This design was run with a modified .lib file in place of the original IHP SG13G2 PDK's. Gate delays, capacitances and power were changed (see the excerpt below), so these are not the results of the original IHP SG13G2. The PDK's .lef, .gds and wire RC files are unchanged.

--- config.mk ---
export PLATFORM = ihp-sg13g2
export DESIGN_NAME = serial_tx_arbiter
export DESIGN_NICKNAME = d
export VERILOG_FILES = /design/src/rtl/serial_tx_arbiter_pkg.sv /design/src/rtl/serial_tx_arbiter_rr_arbiter.sv /design/src/rtl/serial_tx_arbiter.sv
export SDC_FILE = /design/constraint.sdc
export NUM_CORES = 1
export LEC_CHECK = 0
export BUFFER_PORTS_ARGS = -buffer_cell sg13g2_buf_4
export CAP_MARGIN = 10
export CORE_ASPECT_RATIO = 0.6
export CORE_MARGIN = 20
export CORE_UTILIZATION = 25
export DETAILED_ROUTE_END_ITERATION = 6
export GPL_TIMING_DRIVEN = 0
export LIB_FILES = /design/modified/sg13g2_stdcell_typ_1p20V_25C.lib
export SLEW_MARGIN = 40
export SYNTH_ARGS = -nofsm -noshare
export SYNTH_HDL_FRONTEND = slang
export SYNTH_SLANG_ARGS = --single-unit
--- constraint.sdc ---
create_clock -name clk -period 2 [get_ports clk]
set_input_delay 0.3 -clock clk [delete_from_list [all_inputs] [get_ports clk]]
set_output_delay 0.3 -clock clk [all_outputs]
set_load 0.02 [all_outputs]
--- src/rtl/serial_tx_arbiter_pkg.sv ---
// Shared definitions for the serial transmit arbiter: byte width, parameter
// defaults and the controller state encoding.
package serial_tx_arbiter_pkg;

  localparam int BYTE_W        = 8;
  localparam int NREQ_DEF      = 4;
  localparam int START_TMO_DEF = 4;

  typedef enum logic [1:0] {
    IDLE       = 2'd0,
    LAUNCH     = 2'd1,
    WAIT_START = 2'd2,
    WAIT_DONE  = 2'd3
  } state_t;

endpackage

--- src/rtl/serial_tx_arbiter_rr_arbiter.sv ---
// Stateless round-robin search: the first asserted request after last_grant,
// wrapping modulo NREQ, wins.
module rr_arbiter #(
  parameter int NREQ = 4,
  parameter int IW   = 2
) (
  input  logic [NREQ-1:0] req,
  input  logic [IW-1:0]   last_grant,
  output logic [NREQ-1:0] grant,
  output logic [IW-1:0]   grant_idx,
  output logic            grant_vld
);

  logic [IW-1:0] cand;

  always_comb begin
    grant     = '0;
    grant_idx = '0;
    grant_vld = 1'b0;
    cand      = '0;
    for (int i = 1; i <= NREQ; i++) begin
      cand = IW'((int'(last_grant) + i) % NREQ);
      if (!grant_vld && req[cand]) begin
        grant_vld   = 1'b1;
        grant_idx   = cand;
        grant[cand] = 1'b1;
      end
    end
  end

endmodule

--- src/rtl/serial_tx_arbiter.sv ---
// Shares one serial sender between NREQ byte requesters: round-robin grant,
// one-cycle start strobe, start timeout and completion tracking.
//
// state      | meaning
// IDLE       | waiting for a request while the sender is available
// LAUNCH     | tx_e strobe to the sender, byte already on tx_data
// WAIT_START | waiting for the sender to drop tx_avail, timeout running
// WAIT_DONE  | frame in flight, waiting for tx_avail to return high
module serial_tx_arbiter
  import serial_tx_arbiter_pkg::*;
#(
  parameter int NREQ      = NREQ_DEF,
  parameter int START_TMO = START_TMO_DEF
) (
  input  logic                    clk,
  input  logic                    rst,
  input  logic [NREQ-1:0]         req,
  input  logic [BYTE_W*NREQ-1:0]  data_in,
  output logic [NREQ-1:0]         ack,
  output logic [BYTE_W-1:0]       tx_data,
  output logic                    tx_e,
  input  logic                    tx_avail,
  output logic                    busy,
  output logic [$clog2(NREQ)-1:0] grant_id,
  output logic                    err
);

  localparam int IW = $clog2(NREQ);
  localparam int CW = $clog2(START_TMO + 1);
  localparam logic [CW-1:0] TMO_LAST = CW'(START_TMO - 1);

  state_t          state, state_nxt;
  logic [IW-1:0]   last_grant;
  logic [CW-1:0]   tmo_cnt;
  logic [NREQ-1:0] rr_grant;
  logic [IW-1:0]   rr_idx;
  logic            rr_vld;
  logic            do_grant;

  rr_arbiter #(
    .NREQ (NREQ),
    .IW   (IW)
  ) u_rr (
    .req        (req),
    .last_grant (last_grant),
    .grant      (rr_grant),
    .grant_idx  (rr_idx),
    .grant_vld  (rr_vld)
  );

  // ack is combinational in the grant cycle so it leads tx_e by one cycle
  assign do_grant = (state == IDLE) && tx_avail && rr_vld && !rst;
  assign busy     = (state != IDLE);

  always_comb begin
    state_nxt = state;
    ack       = '0;
    tx_e      = 1'b0;
    err       = 1'b0;
    case (state)
      IDLE: begin
        if (do_grant) begin
          ack       = rr_grant;
          state_nxt = LAUNCH;
        end
      end
      LAUNCH: begin
        tx_e      = 1'b1;
        state_nxt = WAIT_START;
      end
      WAIT_START: begin
        if (!tx_avail) begin
          state_nxt = WAIT_DONE;
        end else if (tmo_cnt == TMO_LAST) begin
          err       = 1'b1;
          state_nxt = IDLE;
        end
      end
      WAIT_DONE: begin
        if (tx_avail) state_nxt = IDLE;
      end
      default: state_nxt = IDLE;
    endcase
  end

  always_ff @(posedge clk) begin
    if (rst) begin
      state      <= IDLE;
      tx_data    <= '0;
      grant_id   <= '0;
      last_grant <= IW'(NREQ - 1);
      tmo_cnt    <= '0;
    end else begin
      state <= state_nxt;
      if (do_grant) begin
        tx_data    <= data_in[rr_idx*BYTE_W +: BYTE_W];
        grant_id   <= rr_idx;
        last_grant <= rr_idx;
      end
      // held at zero outside WAIT_START so every entry starts a fresh count
      if (state == WAIT_START) tmo_cnt <= tmo_cnt + CW'(1);
      else                     tmo_cnt <= '0;
    end
  end

endmodule

--- ihp-sg13g2_excerpts/config.mk ---
# Some lines of ihp-sg13g2/config.mk
# The design's config.mk overrides what is set with ?=.
export DONT_USE_CELLS += \
sg13g2_lgcp_1 \
sg13g2_sighold \
sg13g2_slgcp_1 \
sg13g2_dfrbp_2
export MIN_ROUTING_LAYER    ?= Metal2
export MAX_ROUTING_LAYER    ?= Metal5
--- ihp-sg13g2_excerpts/tech.lef ---
# Some lines of ihp-sg13g2/lef/sg13g2_tech.lef
LAYER Metal2
  TYPE ROUTING ;
  DIRECTION VERTICAL ;
  PITCH 0.48 ;
  WIDTH 0.20 ;
END Metal2
LAYER Metal3
  TYPE ROUTING ;
  DIRECTION HORIZONTAL ;
  PITCH 0.42 ;
  WIDTH 0.20 ;
END Metal3
LAYER Metal4
  TYPE ROUTING ;
  DIRECTION VERTICAL ;
  PITCH 0.48 ;
  WIDTH 0.20 ;
END Metal4
LAYER Metal5
  TYPE ROUTING ;
  DIRECTION HORIZONTAL ;
  PITCH 0.42 ;
  WIDTH 0.20 ;
END Metal5
# Some lines of ihp-sg13g2/lef/sg13g2_stdcell.lef
SITE CoreSite
  CLASS CORE ;
  SIZE 0.48 BY 3.78 ;
END CoreSite
--- ihp-sg13g2_excerpts/setRC.tcl ---
# Some lines of ihp-sg13g2/setRC.tcl
# Resistance in kohm and capacitance in pF, per um of wire. Final timing uses extracted values instead.
set_layer_rc -layer Metal2 -resistance 2.53519E-03 -capacitance 1.69121E-04
set_layer_rc -layer Metal3 -resistance 1.54329E-03 -capacitance 1.82832E-04
set_layer_rc -layer Metal4 -resistance 6.31424E-04 -capacitance 1.66454E-04
set_layer_rc -layer Metal5 -resistance 6.84051E-04 -capacitance 8.57431E-05
set_wire_rc -signal -resistance 2.07259E-03 -capacitance 1.73072E-04
set_wire_rc -clock -resistance 2.48603E-03 -capacitance 1.44812E-04
--- ihp-sg13g2_excerpts/modified/cells.lib ---
/* Modified .lib (not the original IHP SG13G2 values) */
/* Excerpt of the modified library that the flow read. Cells: for some kinds of gate, the type with
   the most instances after synthesis of the first run. It also covers part of the worst setup path
   after layout of the first run. Delay tables are given for some arcs of that path, cut to the rows
   and columns near its slews and loads. Of an arc's conditions, only those that set its delay on
   the path are kept. The other tables are samples, cut to their first index points. Everything else
   is left out. */
/* /design/modified/sg13g2_stdcell_typ_1p20V_25C.lib (modified) */
library (sg13g2_stdcell_typ_1p20V_25C) {
  delay_model : table_lookup;
  capacitive_load_unit (1,pf);
  leakage_power_unit : "1pW";
  time_unit : "1ns";
  voltage_unit : "1V";
  nom_voltage : 1.2;
  power_lut_template (POWER_7x7ds1) {
    variable_1 : input_transition_time;
    variable_2 : total_output_net_capacitance;
  }
  lu_table_template (TIMING_DELAY_7x7ds1) {
    variable_1 : input_net_transition;
    variable_2 : total_output_net_capacitance;
  }
  power_lut_template (passive_POWER_7x1ds1) {
    variable_1 : input_transition_time;
  }
  cell (sg13g2_a221oi_1) {
    area : 14.5152;
    cell_leakage_power : 293.612;
    pin (Y) {
      direction : "output";
      function : "!((A1*A2)+(B1*B2)+C1)";
      timing () {
        related_pin : "A1";
        timing_sense : negative_unate;
        timing_type : combinational;
        cell_rise (TIMING_DELAY_7x7ds1) {
          index_1 ("0.0186, 0.0966");
          index_2 ("0.001, 0.0234");
          values ( \
            "0.134555, 0.387261", \
            "0.170273, 0.425628" \
          );
        }
      }
    }
    pin (A1) {
      direction : "input";
      capacitance : 0.00347086;
    }
    pin (A2) {
      direction : "input";
      capacitance : 0.00351289;
    }
    pin (B1) {
      direction : "input";
      capacitance : 0.0034217;
    }
    pin (B2) {
      direction : "input";
      capacitance : 0.00353409;
    }
    pin (C1) {
      direction : "input";
      capacitance : 0.0033414;
    }
  }
  cell (sg13g2_and3_1) {
    area : 12.7008;
    cell_leakage_power : 322.656;
    pin (X) {
      direction : "output";
      function : "(A*B*C)";
      timing () {
        related_pin : "A";
        timing_sense : positive_unate;
        timing_type : combinational;
        cell_rise (TIMING_DELAY_7x7ds1) {
          index_1 ("0.0186, 0.0966, 0.174");
          index_2 ("0.001, 0.0234, 0.039");
          values ( \
            "0.12676, 0.233366, 0.295354", \
            "0.171597, 0.278923, 0.341317", \
            "0.204237, 0.313728, 0.376153" \
          );
        }
      }
    }
    pin (A) {
      direction : "input";
      capacitance : 0.00296679;
    }
    pin (B) {
      direction : "input";
      capacitance : 0.00294186;
    }
    pin (C) {
      direction : "input";
      capacitance : 0.0029513;
    }
  }
  cell (sg13g2_buf_2) {
    area : 9.072;
    pin (X) {
      direction : "output";
      function : "A";
      timing () {
        related_pin : "A";
        timing_sense : positive_unate;
        timing_type : combinational;
        cell_rise (TIMING_DELAY_7x7ds1) {
          index_1 ("0.0186, 0.0966, 0.174, 0.3294, 0.6408");
          index_2 ("0.001, 0.0468, 0.078");
          values ( \
            "0.0633572, 0.142608, 0.192063", \
            "0.105664, 0.186137, 0.235537", \
            "0.133038, 0.215185, 0.264661", \
            "0.172655, 0.25958, 0.30825", \
            "0.227059, 0.325156, 0.373316" \
          );
        }
      }
    }
    pin (A) {
      direction : "input";
      capacitance : 0.00337885;
    }
  }
  cell (sg13g2_buf_4) {
    area : 14.5152;
    cell_leakage_power : 418.319;
    pin (X) {
      direction : "output";
      function : "A";
      timing () {
        related_pin : "A";
        timing_sense : positive_unate;
        timing_type : combinational;
        cell_rise (TIMING_DELAY_7x7ds1) {
          index_1 ("0.0186, 0.0966, 0.174");
          index_2 ("0.001, 0.0936");
          values ( \
            "0.0800749, 0.165513", \
            "0.127195, 0.21397", \
            "0.160538, 0.250107" \
          );
        }
      }
    }
    pin (A) {
      direction : "input";
      capacitance : 0.00477577;
    }
  }
  cell (sg13g2_buf_8) {
    area : 23.5872;
    pin (X) {
      direction : "output";
      function : "A";
      timing () {
        related_pin : "A";
        timing_sense : positive_unate;
        timing_type : combinational;
        cell_rise (TIMING_DELAY_7x7ds1) {
          index_1 ("0.0186, 0.0966");
          index_2 ("0.001, 0.1872");
          values ( \
            "0.0631336, 0.145443", \
            "0.105857, 0.189495" \
          );
        }
      }
    }
    pin (A) {
      direction : "input";
      capacitance : 0.0110499;
    }
  }
  cell (sg13g2_dfrbpq_1) {
    area : 48.9888;
    cell_leakage_power : 1097.61;
    pin (Q) {
      direction : "output";
      function : "IQ";
      timing () {
        related_pin : "CLK";
        timing_sense : non_unate;
        timing_type : rising_edge;
        cell_rise (TIMING_DELAY_7x7ds1) {
          index_1 ("0.0186, 0.0966, 0.174");
          index_2 ("0.001, 0.0234");
          values ( \
            "0.24541, 0.347843", \
            "0.304396, 0.407732", \
            "0.344697, 0.447843" \
          );
        }
      }
    }
    pin (CLK) {
      direction : "input";
      capacitance : 0.00365598;
      internal_power () {
        rise_power (passive_POWER_7x1ds1) {
          index_1 ("0.0186, 0.0966");
          values ( \
            "0.00751182, 0.00724914" \
          );
        }
      }
    }
    pin (D) {
      direction : "input";
      capacitance : 0.0018739;
    }
    pin (RESET_B) {
      direction : "input";
      capacitance : 0.00671439;
    }
    ff (IQ,IQN) {
      clear : "RESET_B'";
      clocked_on : "CLK";
      next_state : "D";
    }
  }
  cell (sg13g2_inv_1) {
    area : 5.4432;
    cell_leakage_power : 100.175;
    pin (Y) {
      direction : "output";
      function : "!(A)";
      timing () {
        related_pin : "A";
        timing_sense : negative_unate;
        timing_type : combinational;
        cell_rise (TIMING_DELAY_7x7ds1) {
          index_1 ("0.0186, 0.0966");
          index_2 ("0.001, 0.0234, 0.039");
          values ( \
            "0.0273511, 0.112913, 0.170422", \
            "0.0529784, 0.169414, 0.229215" \
          );
        }
      }
    }
    pin (A) {
      direction : "input";
      capacitance : 0.00260938;
    }
  }
  cell (sg13g2_mux4_1) {
    area : 38.1024;
    cell_leakage_power : 1069.44;
    pin (X) {
      direction : "output";
      function : "(A0*(!S0*!S1))+(A1*(S0*!S1))+(A2*(!S0*S1))+(A3*(S0*S1))";
      timing () {
        related_pin : "A0";
        timing_sense : positive_unate;
        timing_type : combinational;
        cell_rise (TIMING_DELAY_7x7ds1) {
          index_1 ("0.0186, 0.0966, 0.174");
          index_2 ("0.001, 0.0234");
          values ( \
            "0.174616, 0.275812", \
            "0.216466, 0.317834", \
            "0.251464, 0.354035" \
          );
        }
      }
      internal_power () {
        related_pin : "S1";
        rise_power (POWER_7x7ds1) {
          index_1 ("0.0186, 0.0966");
          index_2 ("0.001, 0.0234, 0.039");
          values ( \
            "0.00565172, 0.00587911, 0.00591384", \
            "0.0058747, 0.00615013, 0.00616821" \
          );
        }
      }
    }
    pin (A0) {
      direction : "input";
      capacitance : 0.00364494;
    }
    pin (A1) {
      direction : "input";
      capacitance : 0.00361526;
    }
    pin (A2) {
      direction : "input";
      capacitance : 0.00364318;
    }
    pin (A3) {
      direction : "input";
      capacitance : 0.00372408;
    }
    pin (S0) {
      direction : "input";
      capacitance : 0.0108059;
    }
    pin (S1) {
      direction : "input";
      capacitance : 0.00657365;
    }
  }
  cell (sg13g2_nand4_1) {
    area : 10.8864;
    cell_leakage_power : 214.278;
    pin (Y) {
      direction : "output";
      function : "!(A*B*C*D)";
      timing () {
        related_pin : "A";
        timing_sense : negative_unate;
        timing_type : combinational;
        cell_rise (TIMING_DELAY_7x7ds1) {
          index_1 ("0.0186, 0.0966, 0.174");
          index_2 ("0.001, 0.0234");
          values ( \
            "0.0332504, 0.110718", \
            "0.0640809, 0.163478", \
            "0.0793874, 0.20555" \
          );
        }
      }
    }
    pin (A) {
      direction : "input";
      capacitance : 0.00318684;
    }
    pin (B) {
      direction : "input";
      capacitance : 0.00334148;
    }
    pin (C) {
      direction : "input";
      capacitance : 0.00336227;
    }
    pin (D) {
      direction : "input";
      capacitance : 0.00332927;
    }
  }
  cell (sg13g2_nor2_2) {
    area : 10.8864;
    pin (Y) {
      direction : "output";
      function : "!(A+B)";
      timing () {
        related_pin : "B";
        timing_sense : negative_unate;
        timing_type : combinational;
        cell_rise (TIMING_DELAY_7x7ds1) {
          index_1 ("0.0966, 0.174");
          index_2 ("0.001, 0.0234, 0.039");
          values ( \
            "0.0851151, 0.219849, 0.296876", \
            "0.102541, 0.266661, 0.350501" \
          );
        }
      }
    }
    pin (A) {
      direction : "input";
      capacitance : 0.00795055;
    }
    pin (B) {
      direction : "input";
      capacitance : 0.00767792;
    }
  }
  cell (sg13g2_nor2b_1) {
    area : 9.072;
    cell_leakage_power : 270.937;
    pin (Y) {
      direction : "output";
      function : "!(A+!B_N)";
    }
    pin (A) {
      direction : "input";
      capacitance : 0.00400517;
    }
    pin (B_N) {
      direction : "input";
      capacitance : 0.00310432;
    }
  }
  cell (sg13g2_nor4_2) {
    area : 21.7728;
    pin (Y) {
      direction : "output";
      function : "!(A+B+C+D)";
      timing () {
        related_pin : "C";
        timing_sense : negative_unate;
        timing_type : combinational;
        cell_rise (TIMING_DELAY_7x7ds1) {
          index_1 ("0.0186, 0.0966");
          index_2 ("0.001, 0.0468");
          values ( \
            "0.150958, 0.604735", \
            "0.190022, 0.647838" \
          );
        }
      }
      timing () {
        related_pin : "D";
        timing_sense : negative_unate;
        timing_type : combinational;
        cell_fall (TIMING_DELAY_7x7ds1) {
          index_1 ("0.0966, 0.174, 0.3294");
          index_2 ("0.001, 0.0468");
          values ( \
            "0.0780136, 0.202866", \
            "0.0983935, 0.260768", \
            "0.122794, 0.347384" \
          );
        }
      }
    }
    pin (A) {
      direction : "input";
      capacitance : 0.00788967;
    }
    pin (B) {
      direction : "input";
      capacitance : 0.00783251;
    }
    pin (C) {
      direction : "input";
      capacitance : 0.00777072;
    }
    pin (D) {
      direction : "input";
      capacitance : 0.00758154;
    }
  }
  cell (sg13g2_o21ai_1) {
    area : 9.072;
    cell_leakage_power : 265.944;
    pin (Y) {
      direction : "output";
      function : "!((A1+A2)*B1)";
      timing () {
        related_pin : "B1";
        timing_sense : negative_unate;
        timing_type : combinational;
        when : "(!A1 * A2)";
        cell_fall (TIMING_DELAY_7x7ds1) {
          index_1 ("0.0186, 0.0966");
          index_2 ("0.001, 0.0234, 0.039");
          values ( \
            "0.0351124, 0.144234, 0.218138", \
            "0.0590165, 0.189641, 0.264656" \
          );
        }
      }
      internal_power () {
        related_pin : "B1";
        rise_power (POWER_7x7ds1) {
          index_1 ("0.0186, 0.0966");
          index_2 ("0.001, 0.0234");
          values ( \
            "0.00127734, 0.0016647", \
            "0.00116167, 0.00148667" \
          );
        }
      }
    }
    pin (A1) {
      direction : "input";
      capacitance : 0.00394471;
    }
    pin (A2) {
      direction : "input";
      capacitance : 0.0039085;
    }
    pin (B1) {
      direction : "input";
      capacitance : 0.00375527;
    }
  }
  cell (sg13g2_or3_1) {
    area : 12.7008;
    cell_leakage_power : 282.861;
    pin (X) {
      direction : "output";
      function : "(A+B+C)";
      timing () {
        related_pin : "A";
        timing_sense : positive_unate;
        timing_type : combinational;
        cell_rise (TIMING_DELAY_7x7ds1) {
          index_1 ("0.0186, 0.0966, 0.174");
          index_2 ("0.001, 0.0234");
          values ( \
            "0.102645, 0.210193", \
            "0.167653, 0.275828", \
            "0.21185, 0.321762" \
          );
        }
      }
    }
    pin (A) {
      direction : "input";
      capacitance : 0.00293148;
    }
    pin (B) {
      direction : "input";
      capacitance : 0.00285622;
    }
    pin (C) {
      direction : "input";
      capacitance : 0.00271548;
    }
  }
  cell (sg13g2_tiehi) {
    area : 7.2576;
    cell_leakage_power : 109.164;
    pin (L_HI) {
      direction : "output";
      function : "1";
    }
  }
  cell (sg13g2_xnor2_1) {
    area : 14.5152;
    cell_leakage_power : 241.511;
    pin (Y) {
      direction : "output";
      function : "!(A^B)";
      timing () {
        related_pin : "A";
        timing_sense : non_unate;
        timing_type : combinational;
        cell_rise (TIMING_DELAY_7x7ds1) {
          index_1 ("0.0186, 0.0966");
          index_2 ("0.001, 0.0234");
          values ( \
            "0.0794183, 0.272166", \
            "0.119629, 0.319131" \
          );
        }
      }
    }
    pin (A) {
      direction : "input";
      capacitance : 0.00725211;
    }
    pin (B) {
      direction : "input";
      capacitance : 0.00656392;
    }
  }
}
# results with the modified .lib
; Use of the excerpt's cells after synthesis of the first run
[synth_cell_usage]
columns = lib_cell, n, area_um2
row1 = dfrbpq_1, 17, 832.8
row2 = o21ai_1, 17, 154.2
row3 = nand4_1, 12, 130.6
row4 = nor2b_1, 11, 99.8
row5 = a221oi_1, 9, 130.6
row6 = inv_1, 9, 49.0
row7 = and3_1, 6, 76.2
row8 = mux4_1, 4, 152.4
row9 = buf_4, 4, 58.1
row10 = buf_8, 2, 47.2
row11 = nor4_2, 2, 43.5
row12 = xnor2_1, 1, 14.5
row13 = or3_1, 1, 12.7
row14 = nor2_2, 1, 10.9
row15 = buf_2, 1, 9.1
row16 = tiehi, 1, 7.3
row17 = types not in the excerpt (18), 60, 600.5
row18 = total, 158, 2429.4

; Worst setup path after layout of the first run, arc by arc
; With extracted wires. A load is pins plus wire; the timer also models wire resistance, so a delay can differ from the table's value at that load.
[layout_path_start]
path_kind = input port to output port
input_arrival_ns = 0.3000
[layout_arcs]
columns = lib_cell, arc, edge_in_out, input_wire_delay_ns, in_slew_ns, load_cap_pF, cell_delay_ns
row1 = buf_4, A to X, rise to rise, 0.0001, 0.0003, 0.0105, 0.0777
row2 = buf_2, A to X, rise to rise, 0.0001, 0.0305, 0.0471, 0.1494
row3 = nor4_2, D to Y, rise to fall, 0.0007, 0.1160, 0.0154, 0.1252
row4 = nor4_2, C to Y, fall to rise, 0.0001, 0.0824, 0.0132, 0.3050
row5 = buf_2, A to X, rise to rise, 0.0002, 0.2794, 0.0156, 0.1870
row6 = buf_8, A to X, rise to rise, 0.0002, 0.0577, 0.0422, 0.1026
row7 = o21ai_1, B1 to Y, rise to fall, 0.0001, 0.0391, 0.0110, 0.0924
row8 = nor2_2, B to Y, fall to rise, 0.0002, 0.1254, 0.0133, 0.1714
row9 = buf_4, A to X, rise to rise, 0.0002, 0.1420, 0.0246, 0.1691
[layout_path_end]
arrival_time_ns = 1.6822
required_ns = 1.7000
setup_slack_ns = 0.0178

# results with the modified .lib
==> results.json, run 1 <==
{
  "outcome": "finished, final reports clean",
  "wl_mm": 6.76,
  "min_period_over_period_pct": 99.1,
  "drive_gt1_share_pct": 34.2,
  "combPwrFrac_pct": 31.8,
  "clock_sinks": 17,
  "die_h_um": 116,
  "ant_nets": 0,
  "period_needed_ps": 1980,
  "critPathMaxFanout": 8,
  "wl_metal4_um": 13,
  "drv_fanout": 0,
  "antenna_cells": 0,
  "fin_skew_ps": 3.09,
  "antenna_found_initial": 0,
  "drt-metal2-wl_mm": 3.24,
  "cts_buffer_depth": 2,
  "path_clk_slew_ps": 50,
  "dieArea_mm2": 0.0195,
  "ys.warnings.count": 1,
  "first_iter_violations": 73,
  "drc_errors": 0,
  "grt_setup_unrepaired": "yes",
  "power_uw": 816,
  "overflow": 0,
  "pin_count": 56,
  "firstDrtPassIters": 3,
  "fmax_mhz": 504,
  "coreArea_mm2": 0.00910,
  "cp_slowest_cell": "nor4_2",
  "synth_top_area_share_pct": 34.3,
  "cp_top_family": "buffers and inverters",
  "crit_path_end_kind": "output pin",
  "die_w_um": 167,
  "place_congestion": 0.532,
  "grt_max_degree": 9,
  "grt_pass1_vias": 1553,
  "switchingPower_uw": 255,
  "clkPwrFrac_pct": 25.3,
  "synth_area_leader_cell": "dfrbpq_1",
  "slowest_delay_ps": 310,
  "ys_ff_latch": 17,
  "nWellTaps": 0,
  "syn_inst": 158,
  "ys_types": 34,
  "final_util_pct": 40.5,
  "nNetsFinal": 298,
  "crit_type": "input pin to output pin",
  "crit_required_ps": 1700,
  "path_buf_inv": 5,
  "numCtsBuffers": 5,
  "hold_violations": 0,
  "dp.final_hpwl_mm": 5.53,
  "sw_frac_of_total_pct": 31.2,
  "powerDensity_mw_per_mm2": 222,
  "hold_class": "input pin to register",
  "synth_top_flop_cell": "dfrbpq_1",
  "h-tree-depth": 2,
  "clk_root_buffer_cell": "buf_4",
  "wl_metal3_mm": 3.51,
  "yosys-top-cells-area": "dfrbpq_1 34%, o21ai_1 6.3%, mux4_1 6.3%",
  "slew_viol_final": 0,
  "internal_power_uw": 561,
  "cap_violations": 0,
  "grt_pass1_wl_mm": 10.4,
  "port_buffers": 54,
  "synth_common_cells": "17 x dfrbpq_1, 17 x o21ai_1, 12 x nand4_1, 11 x nor2b_1, 10 x nand2_1",
  "cts_tree": "built",
  "relSlewSlack_pct": 84.6,
  "fillers": 588,
  "p_seq_share_pct": 42.9,
  "grt_usage_pct": 4.65,
  "cellLeakagePower_uw": 0.670,
  "wire_per_inst_um": 26.0,
  "syn-cell-area_mm2": 0.00243,
  "setup_viol": 0,
  "ys_seq_area_share_pct": 34.3,
  "ff2ff_setup_slack_ps": 60,
  "syn2layout_area_growth_pct": 51.5,
  "initial_utilization_pct": 26.7,
  "cp.arrival_ps": 1680,
  "insertion_delay_ps": 230,
  "worstMarginPinSlew_ps": 387,
  "path_cells": "buf_4 > buf_2 > nor4_2 > nor4_2 > buf_2 > buf_8 > o21ai_1 > nor2_2 > buf_4",
  "synth_area_per_cell_um2": 15.4,
  "num_rows": 19,
  "vdd_ir_drop_max_uv": 2330,
  "avgViaCountPerCell": 5.53,
  "num_vias": 1438,
  "critPathLaunchType": "input pin"
}
worst paths after layout:
check	from	to	depth (start not counted)
setup / recovery	req[3]	ack[0]	9
hold / removal	data_in[28]	tx_data[4]	3
setup reg to reg	last_grant[1]	tx_data[2]	10
hold reg to reg	grant_id[1]	grant_id[1]	2
cell type report:
type / count / area, µm² / area share (%)
Inverter: 10 / 56.2 / 1.53
Tie cell: 17 / 123 / 3.35
Multi-Input combinational cell: 120 / 1410 / 38.2
Buffer: 10 / 138 / 3.75
Sequential cell: 17 / 836 / 22.7
Clock buffer: 8 / 99.8 / 2.71
Timing Repair Buffer: 78 / 1020 / 27.7
flip-flops by register name (all words and copies together) (netlist names):
register / flops
tx_data: 8
tmo_cnt: 3
grant_id: 2
last_grant: 2
state: 2
cells by family after synthesis:
group / after synthesis / share of synthesized area, %
XOR/XNOR: 2 / 1.19
AO/OA/AOI/OAI: 43 / 19.5
other: 1 / 0.299
AND/OR/NAND/NOR: 66 / 26.7
flip-flops: 17 / 34.3
buffers and inverters: 20 / 7.92
multiplexers: 9 / 10.1
metrics by stage:
step | setup slack [ps] | std cells | hold slack (ps) | instance area [µm²] | setup TNS, ps
6_report | 17.8 | 260 | 356 | 3680 | 0
5_1_grt | -62.8 | 260 | 374 | 3680 | -66.0
4_1_cts | -25.0 | 253 | 347 | 3600 | -25.0
3_5_place_dp | -638 | 239 | 469 | 3410 | -6250
3_3_place_gp | -251 | 228 | 462 | 3330 | -569
2_1_floorplan | 190 | 174 | 443 | 2550 | 0
per-layer routing:
metal   vias up  GRT usage, %  part of all wire (%)
Metal1      786             -                     -
Metal2      644          9.73                    48
Metal3        8          8.90                    52
Metal4        0             0                  0.19
Metal5        -             0                     0
worst min-delay path: stages:
cell     delay, ps
buf_4           60
nand4_1         50
nand4_1        100
placed cells by master, fill, tap and decap left out, drive strengths merged:
cell type / netlist / final
nand4: 12 / 12
nor2b: 12 / 12
mux2: 5 / 5
mux4: 4 / 4
inv: 10 / 10
xor2: 1 / 1
a221oi: 9 / 9
xnor2: 1 / 1
a21oi: 8 / 8
nand2: 10 / 10
nand2b: 5 / 5
or2: 1 / 1
and3: 6 / 6
buf: 10 / 96
tiehi: 1 / 17
dfrbpq: 17 / 17
nor3: 2 / 2
and2: 3 / 3
or3: 1 / 1
a21o: 7 / 7
nor4: 3 / 3
a22oi: 2 / 2
nor2: 10 / 10
o21ai: 17 / 17
and4: 1 / 1
power by group through the flow:
stage,Combinational (µW),Clock (µW),Sequential (µW)
2_1_floorplan,121,0,362
3_3_place_gp,228,0,354
3_5_place_dp,237,0,355
4_1_cts,250,212,350
5_1_grt,281,227,351
6_report,260,207,350
repair_timing:
action	in CTS	in global routing
pin swaps	4	3
endpoints found under the setup margin	15	12
resized for setup	13	6
hold buffers	0	0
setup buffers	6	7
Power figures use the tool's default switching activity.
==> run 2: changes to the inputs <==
==> constraint.sdc (replaced) <==
create_clock -name clk -period 2 [get_ports clk]
set_input_delay 0.3 -clock clk [delete_from_list [all_inputs] [get_ports clk]]
set_output_delay 0.3 -clock clk [all_outputs]
set_load 0.05 [all_outputs]
# results with the modified .lib
==> run 2 against run 1 <==
  * Via count increased by 3.8%
  * Non-clock buffer count increased by 2
  * Wire length increased by 1.8%
  * First-iteration DRC count increased by 53%
  * Cell area increased by 1.2%
  * Worst setup slack improved by 44 ps
  * Final cell count increased by 0.77%
  * Sequential power about the same
  * Clock skew increased by 1.4 ps
  * Critical endpoint unchanged
  * Largest cell class unchanged
  * Largest power group unchanged
==> results.json, run 2 (synthesized netlist as in run 1, its figures left out) <==
{
  "grt_pass1_wl_mm": 10.7,
  "postPlaceCellArea_mm2": 0.00341,
  "top_regs": "tx_data: 8 flops, tmo_cnt: 3 flops",
  "crit_type": "register to output pin",
  "powerDensity_mw_per_mm2": 229,
  "cp.arrival_ps": 1640,
  "avgViaCountPerCell": 5.69,
  "cellLeakagePower_uw": 0.667,
  "wire_per_inst_um": 26.3,
  "ant_nets": 0,
  "largest_reg_flops": 8,
  "clock_sinks": 17,
  "coreArea_mm2": 0.00910,
  "final_area_mm2": 0.00373,
  "grt_use_metal4_pct": 0,
  "syn2layout_area_growth_pct": 53.4,
  "top_register": "tx_data",
  "clk_root_buffer_cell": "buf_4",
  "critPathLaunchType": "register",
  "hold_violations": 0,
  "wl_mm": 6.88,
  "grt_pass1_vias": 1634,
  "drive_gt1_share_pct": 34.4,
  "num_rows": 19,
  "die_w_um": 167,
  "setup_viol": 0,
  "fillers": 582,
  "cap_violations": 0,
  "dieArea_mm2": 0.0195,
  "relSlewSlack_pct": 86.2,
  "min_period_over_period_pct": 96.9,
  "path_clk_slew_ps": 50,
  "use_metal2_pct": 9.76,
  "overflow": 0,
  "pin_count": 56,
  "worstMarginPinSlew_ps": 347,
  "nNetsFinal": 300,
  "insertion_delay_ps": 220,
  "cts_buffer_depth": 2,
  "fin_skew_ps": 4.48,
  "drc_errors": 0,
  "seq_area_um2": 836,
  "layout_common_cells": "63 x buf_4, 20 x buf_1, 17 x o21ai_1, 17 x tiehi, 15 x dfrbpq_1",
  "antenna_cells": 0,
  "first_iter_violations": 112,
  "globalRoute.busiestLayer": "Metal2",
  "port_buffers": 54,
  "initial_utilization_pct": 26.7,
  "multiInputGateArea_mm2": 0.00141,
  "grt_max_degree": 9,
  "numCtsBuffers": 5,
  "antenna_found_initial": 0,
  "period_needed_ps": 1940,
  "firstDrtPassIters": 4,
  "nWellTaps": 0,
  "drv_fanout": 0,
  "slew_viol_final": 0,
  "place_congestion": 0.534,
  "vdd_ir_drop_max_uv": 2040,
  "gr-usage-metal3_pct": 9.45,
  "hold_class": "input pin to register",
  "layout_commonest_cell": "buf_4",
  "outcome": "finished, final reports clean",
  "cts_tree": "built",
  "grt_setup_unrepaired": "yes",
  "crit_path_end_kind": "output pin",
  "h-tree-depth": 2,
  "num_vias": 1492,
  "fmax_mhz": 516,
  "power_uw": 853,
  "dp.final_hpwl_mm": 5.61,
  "die_h_um": 116,
  "grt_usage_pct": 4.81,
  "critPathMaxFanout": 3,
  "crit_required_ps": 1700
}
==> run 2: cell types whose count changed in the layout (fill, tap and decap cells not counted), sizes merged <==
cell | previous run | this run
buf | 96 | 98
==> run 2: final cells by class <==
cell class / instances / area share, %
multi-input combinational: 120 / 37.9
buffer: 10 / 3.70
timing repair buffer: 80 / 28.4
inverter: 10 / 1.51
sequential: 17 / 22.4
tie: 17 / 3.31
clock buffer: 8 / 2.68
==> run 2: critical path: stages, from the launching register on <==
cell and delay [ps]:
dfrbpq_2 310, nand2b_2 160, nor4_2 260, buf_2 190, buf_8 90, o21ai_1 90, nor2_2 180, buf_8 150
==> run 2: worst paths after layout <==
check	start	end	slack, ps	cells past startpoint
worst max-delay path	state[0]	ack[0]	60	7
worst max register to register	last_grant[1]	tx_data[0]	80	10
worst min register to register	grant_id[1]	grant_id[1]	480	2
worst min-delay path	data_in[28]	tx_data[4]	350	3
==> run 2: metrics by stage <==
stage               utilization [%]  TNS [ps]  instances  hold WS [ps]  setup WS (ps)
finish                         40.9         0        262           352           61.8
global route                   40.9     -48.4        262           367          -48.4
CTS                            39.8     -55.2        254           351          -55.2
detailed placement             37.5     -6060        239           466           -617
global placement               36.6      -577        228           460           -237
floorplan                         -         0        174           443           27.1
==> run 2: power breakdown <==
part / total (µW) / switching, µW / internal, µW
logic: 297 / 170 / 127
registers: 350 / 14.5 / 335
clock network: 206 / 103 / 102
==> run 2: timing repair <==
item                                    4_1_cts  5_1_grt
pin swaps                                     3        3
endpoints found under the setup margin       16       12
setup buffers                                 7        8
hold buffers                                  0        0
gates resized for setup                      14        8
==> run 2: routing by layer <==
layer | part of all wire [%] | routed length, µm | vias up
Metal1 | - | - | 790
Metal4 | 0.74 | 51 | 4
Metal5 | 0.058 | 4 | -
Metal3 | 52 | 3610 | 23
Metal2 | 47 | 3220 | 675
==> run 3: changes to the inputs <==
--- a/config.mk
+++ b/config.mk
@@ -8,7 +8,6 @@
 export BUFFER_PORTS_ARGS = -buffer_cell sg13g2_buf_4
 export CAP_MARGIN = 10
 export CORE_ASPECT_RATIO = 0.6
-export CORE_MARGIN = 20
 export CORE_UTILIZATION = 25
 export DETAILED_ROUTE_END_ITERATION = 6
 export GPL_TIMING_DRIVEN = 0
==> constraint.sdc (replaced) <==
create_clock -name clk -period 2 [get_ports clk]
set_input_delay 0.1 -clock clk [delete_from_list [all_inputs] [get_ports clk]]
set_output_delay 0.1 -clock clk [all_outputs]
set_load 0.05 [all_outputs]
# results with the modified .lib
==> run 3 against run 2 <==
  * Hold slack worse by 200 ps
  * Worst setup slack better by 60 ps
  * Sequential power about the same
==> results.json, run 3 (synthesized netlist as in run 1, its figures left out) <==
{
  "relSlewSlack_pct": 86.4,
  "clk_root_buffer_cell": "buf_4",
  "antenna_found_initial": 0,
  "nNetsFinal": 296,
  "crit_type": "register to register",
  "crit_required_ps": 2030,
  "drc_errors": 0,
  "finalWorstSetupSlack_ps": 122,
  "cp_slowest_cell": "dfrbpq_1",
  "ff2ff_path_depth": 10,
  "grt_max_degree": 9,
  "hold_class": "input pin to register",
  "crit_cells": 10,
  "largest_reg_flops": 8,
  "path_clk_slew_ps": 50,
  "holdWs_ps": 152,
  "die_w_um": 162,
  "first_iter_violations": 67,
  "dieArea_mm2": 0.0181,
  "num_vias": 1385,
  "grt_usage_pct": 4.93,
  "crit_path_end_kind": "register",
  "fmax_mhz": 533,
  "powerDensity_mw_per_mm2": 231,
  "antenna_cells": 0,
  "slew_viol_final": 0,
  "path_cells": "buf_4 > buf_8 > mux2_2 > buf_8 > a22oi_1 > o21ai_1 > buf_4 > buf_8 > mux4_1 > mux2_1",
  "layout_common_cells": "63 x buf_4, 17 x buf_1, 17 x o21ai_1, 17 x tiehi, 15 x dfrbpq_1",
  "insertion_delay_ps": 220,
  "cts_buffer_depth": 2,
  "top_regs": "tx_data: 8 flops, tmo_cnt: 3 flops",
  "avgViaCountPerCell": 5.37,
  "initial_utilization_pct": 26.7,
  "cts_tree": "built",
  "dp.final_hpwl_mm": 5.38,
  "place_ws_ps": -476,
  "wire_per_inst_um": 25.0,
  "path_buf_inv": 5,
  "coreArea_mm2": 0.00910,
  "nWellTaps": 0,
  "layout_commonest_cell": "buf_4",
  "outcome": "finished, final reports clean",
  "tns_ps": 0,
  "min_period_over_period_pct": 93.9,
  "grt_pass1_wl_mm": 10.1,
  "critPathLaunchType": "register",
  "vdd_ir_drop_max_uv": 3300,
  "die_h_um": 111,
  "drv_fanout": 0,
  "crit_start": "last_grant[1]",
  "slowest_delay_ps": 290,
  "final_util_pct": 40.2,
  "drive_gt1_share_pct": 34.1,
  "timing.rr.end": "tx_data[5]",
  "clock_sinks": 17,
  "h-tree-depth": 2,
  "port_buffers": 54,
  "cts-hold-fix-buffers": 0,
  "cp_top_family": "multiplexers",
  "syn2layout_area_growth_pct": 50.6,
  "hold_violations": 0,
  "firstDrtPassIters": 4,
  "overflow": 0,
  "crit_end": "tx_data[5]",
  "pin_count": 56,
  "crit-reg2reg-launch": "last_grant[1]",
  "cp.arrival_ps": 1910,
  "top_register": "tx_data",
  "ant_nets": 0,
  "wl_mm": 6.46,
  "worstHoldStart": "data_in[30]",
  "setup_viol": 0,
  "grt_pass1_vias": 1543,
  "critPathMaxFanout": 8,
  "cpMostUsedCell": "buf_8",
  "place_congestion": 0.553,
  "cellLeakagePower_uw": 0.670,
  "num_rows": 19,
  "worstMarginPinSlew_ps": 342,
  "cap_violations": 0,
  "ff2ff_setup_slack_ps": 120,
  "period_needed_ps": 1880,
  "fin_skew_ps": 4.07,
  "numCtsBuffers": 5
}
==> run 3: cell count changes in the layout (fill, tap and decap cells not counted), sizes merged <==
cell	previous run	this run
buf	98	94
==> run 3: through the flow <==
stage | std cells | power (µW) | cell area, µm²
after floorplan | 174 | 514 | 2550
after global routing | 258 | 894 | 3660
after global placement | 228 | 614 | 3330
after detailed placement | 239 | 623 | 3410
after CTS | 253 | 842 | 3590
final | 258 | 844 | 3660
==> run 3: where the power goes <==
group	internal, µW	total [µW]	switching [µW]
logic	123	286	163
clock network	102	206	103
registers	335	352	16.8
==> run 3: repair_timing <==
action / 4_1_cts / 5_1_grt
endpoints found under the setup margin: 14 / 12
setup buffers: 6 / 5
pin swaps: 2 / 3
resized for setup: 9 / 7
==> run 3: layout make-up <==
type | count | area (µm²)
Sequential cell | 17 | 836
Timing Repair Buffer | 76 | 1000
Tie cell | 17 | 123
Fill cell | 592 | 5440
Inverter | 10 | 56.2
Buffer | 10 | 138
Multi-Input combinational cell | 120 | 1410
Clock buffer | 8 | 99.8
==> run 3: worst min-delay path by stage <==
stage               slack [ps]          to  cells past startpoint
floorplan                  290    state[0]                      2
global placement           390  tx_data[1]                      3
detailed placement         390  tx_data[6]                      3
CTS                        140  tx_data[6]                      3
finish                     150  tx_data[6]                      3
global route               150  tx_data[7]                      3
==> run 3: per-layer routing <==
metal | GRT usage (%) | wire length [µm]
Metal2 | 9.75 | 2880
Metal3 | 9.89 | 3530
Metal4 | 0 | 44
Metal5 | 0 | 0
==> run 3: tightest hold or removal path, cell delays in order <==
cell,delay (ps)
buf_4,60
nand4_1,50
nand4_1,90
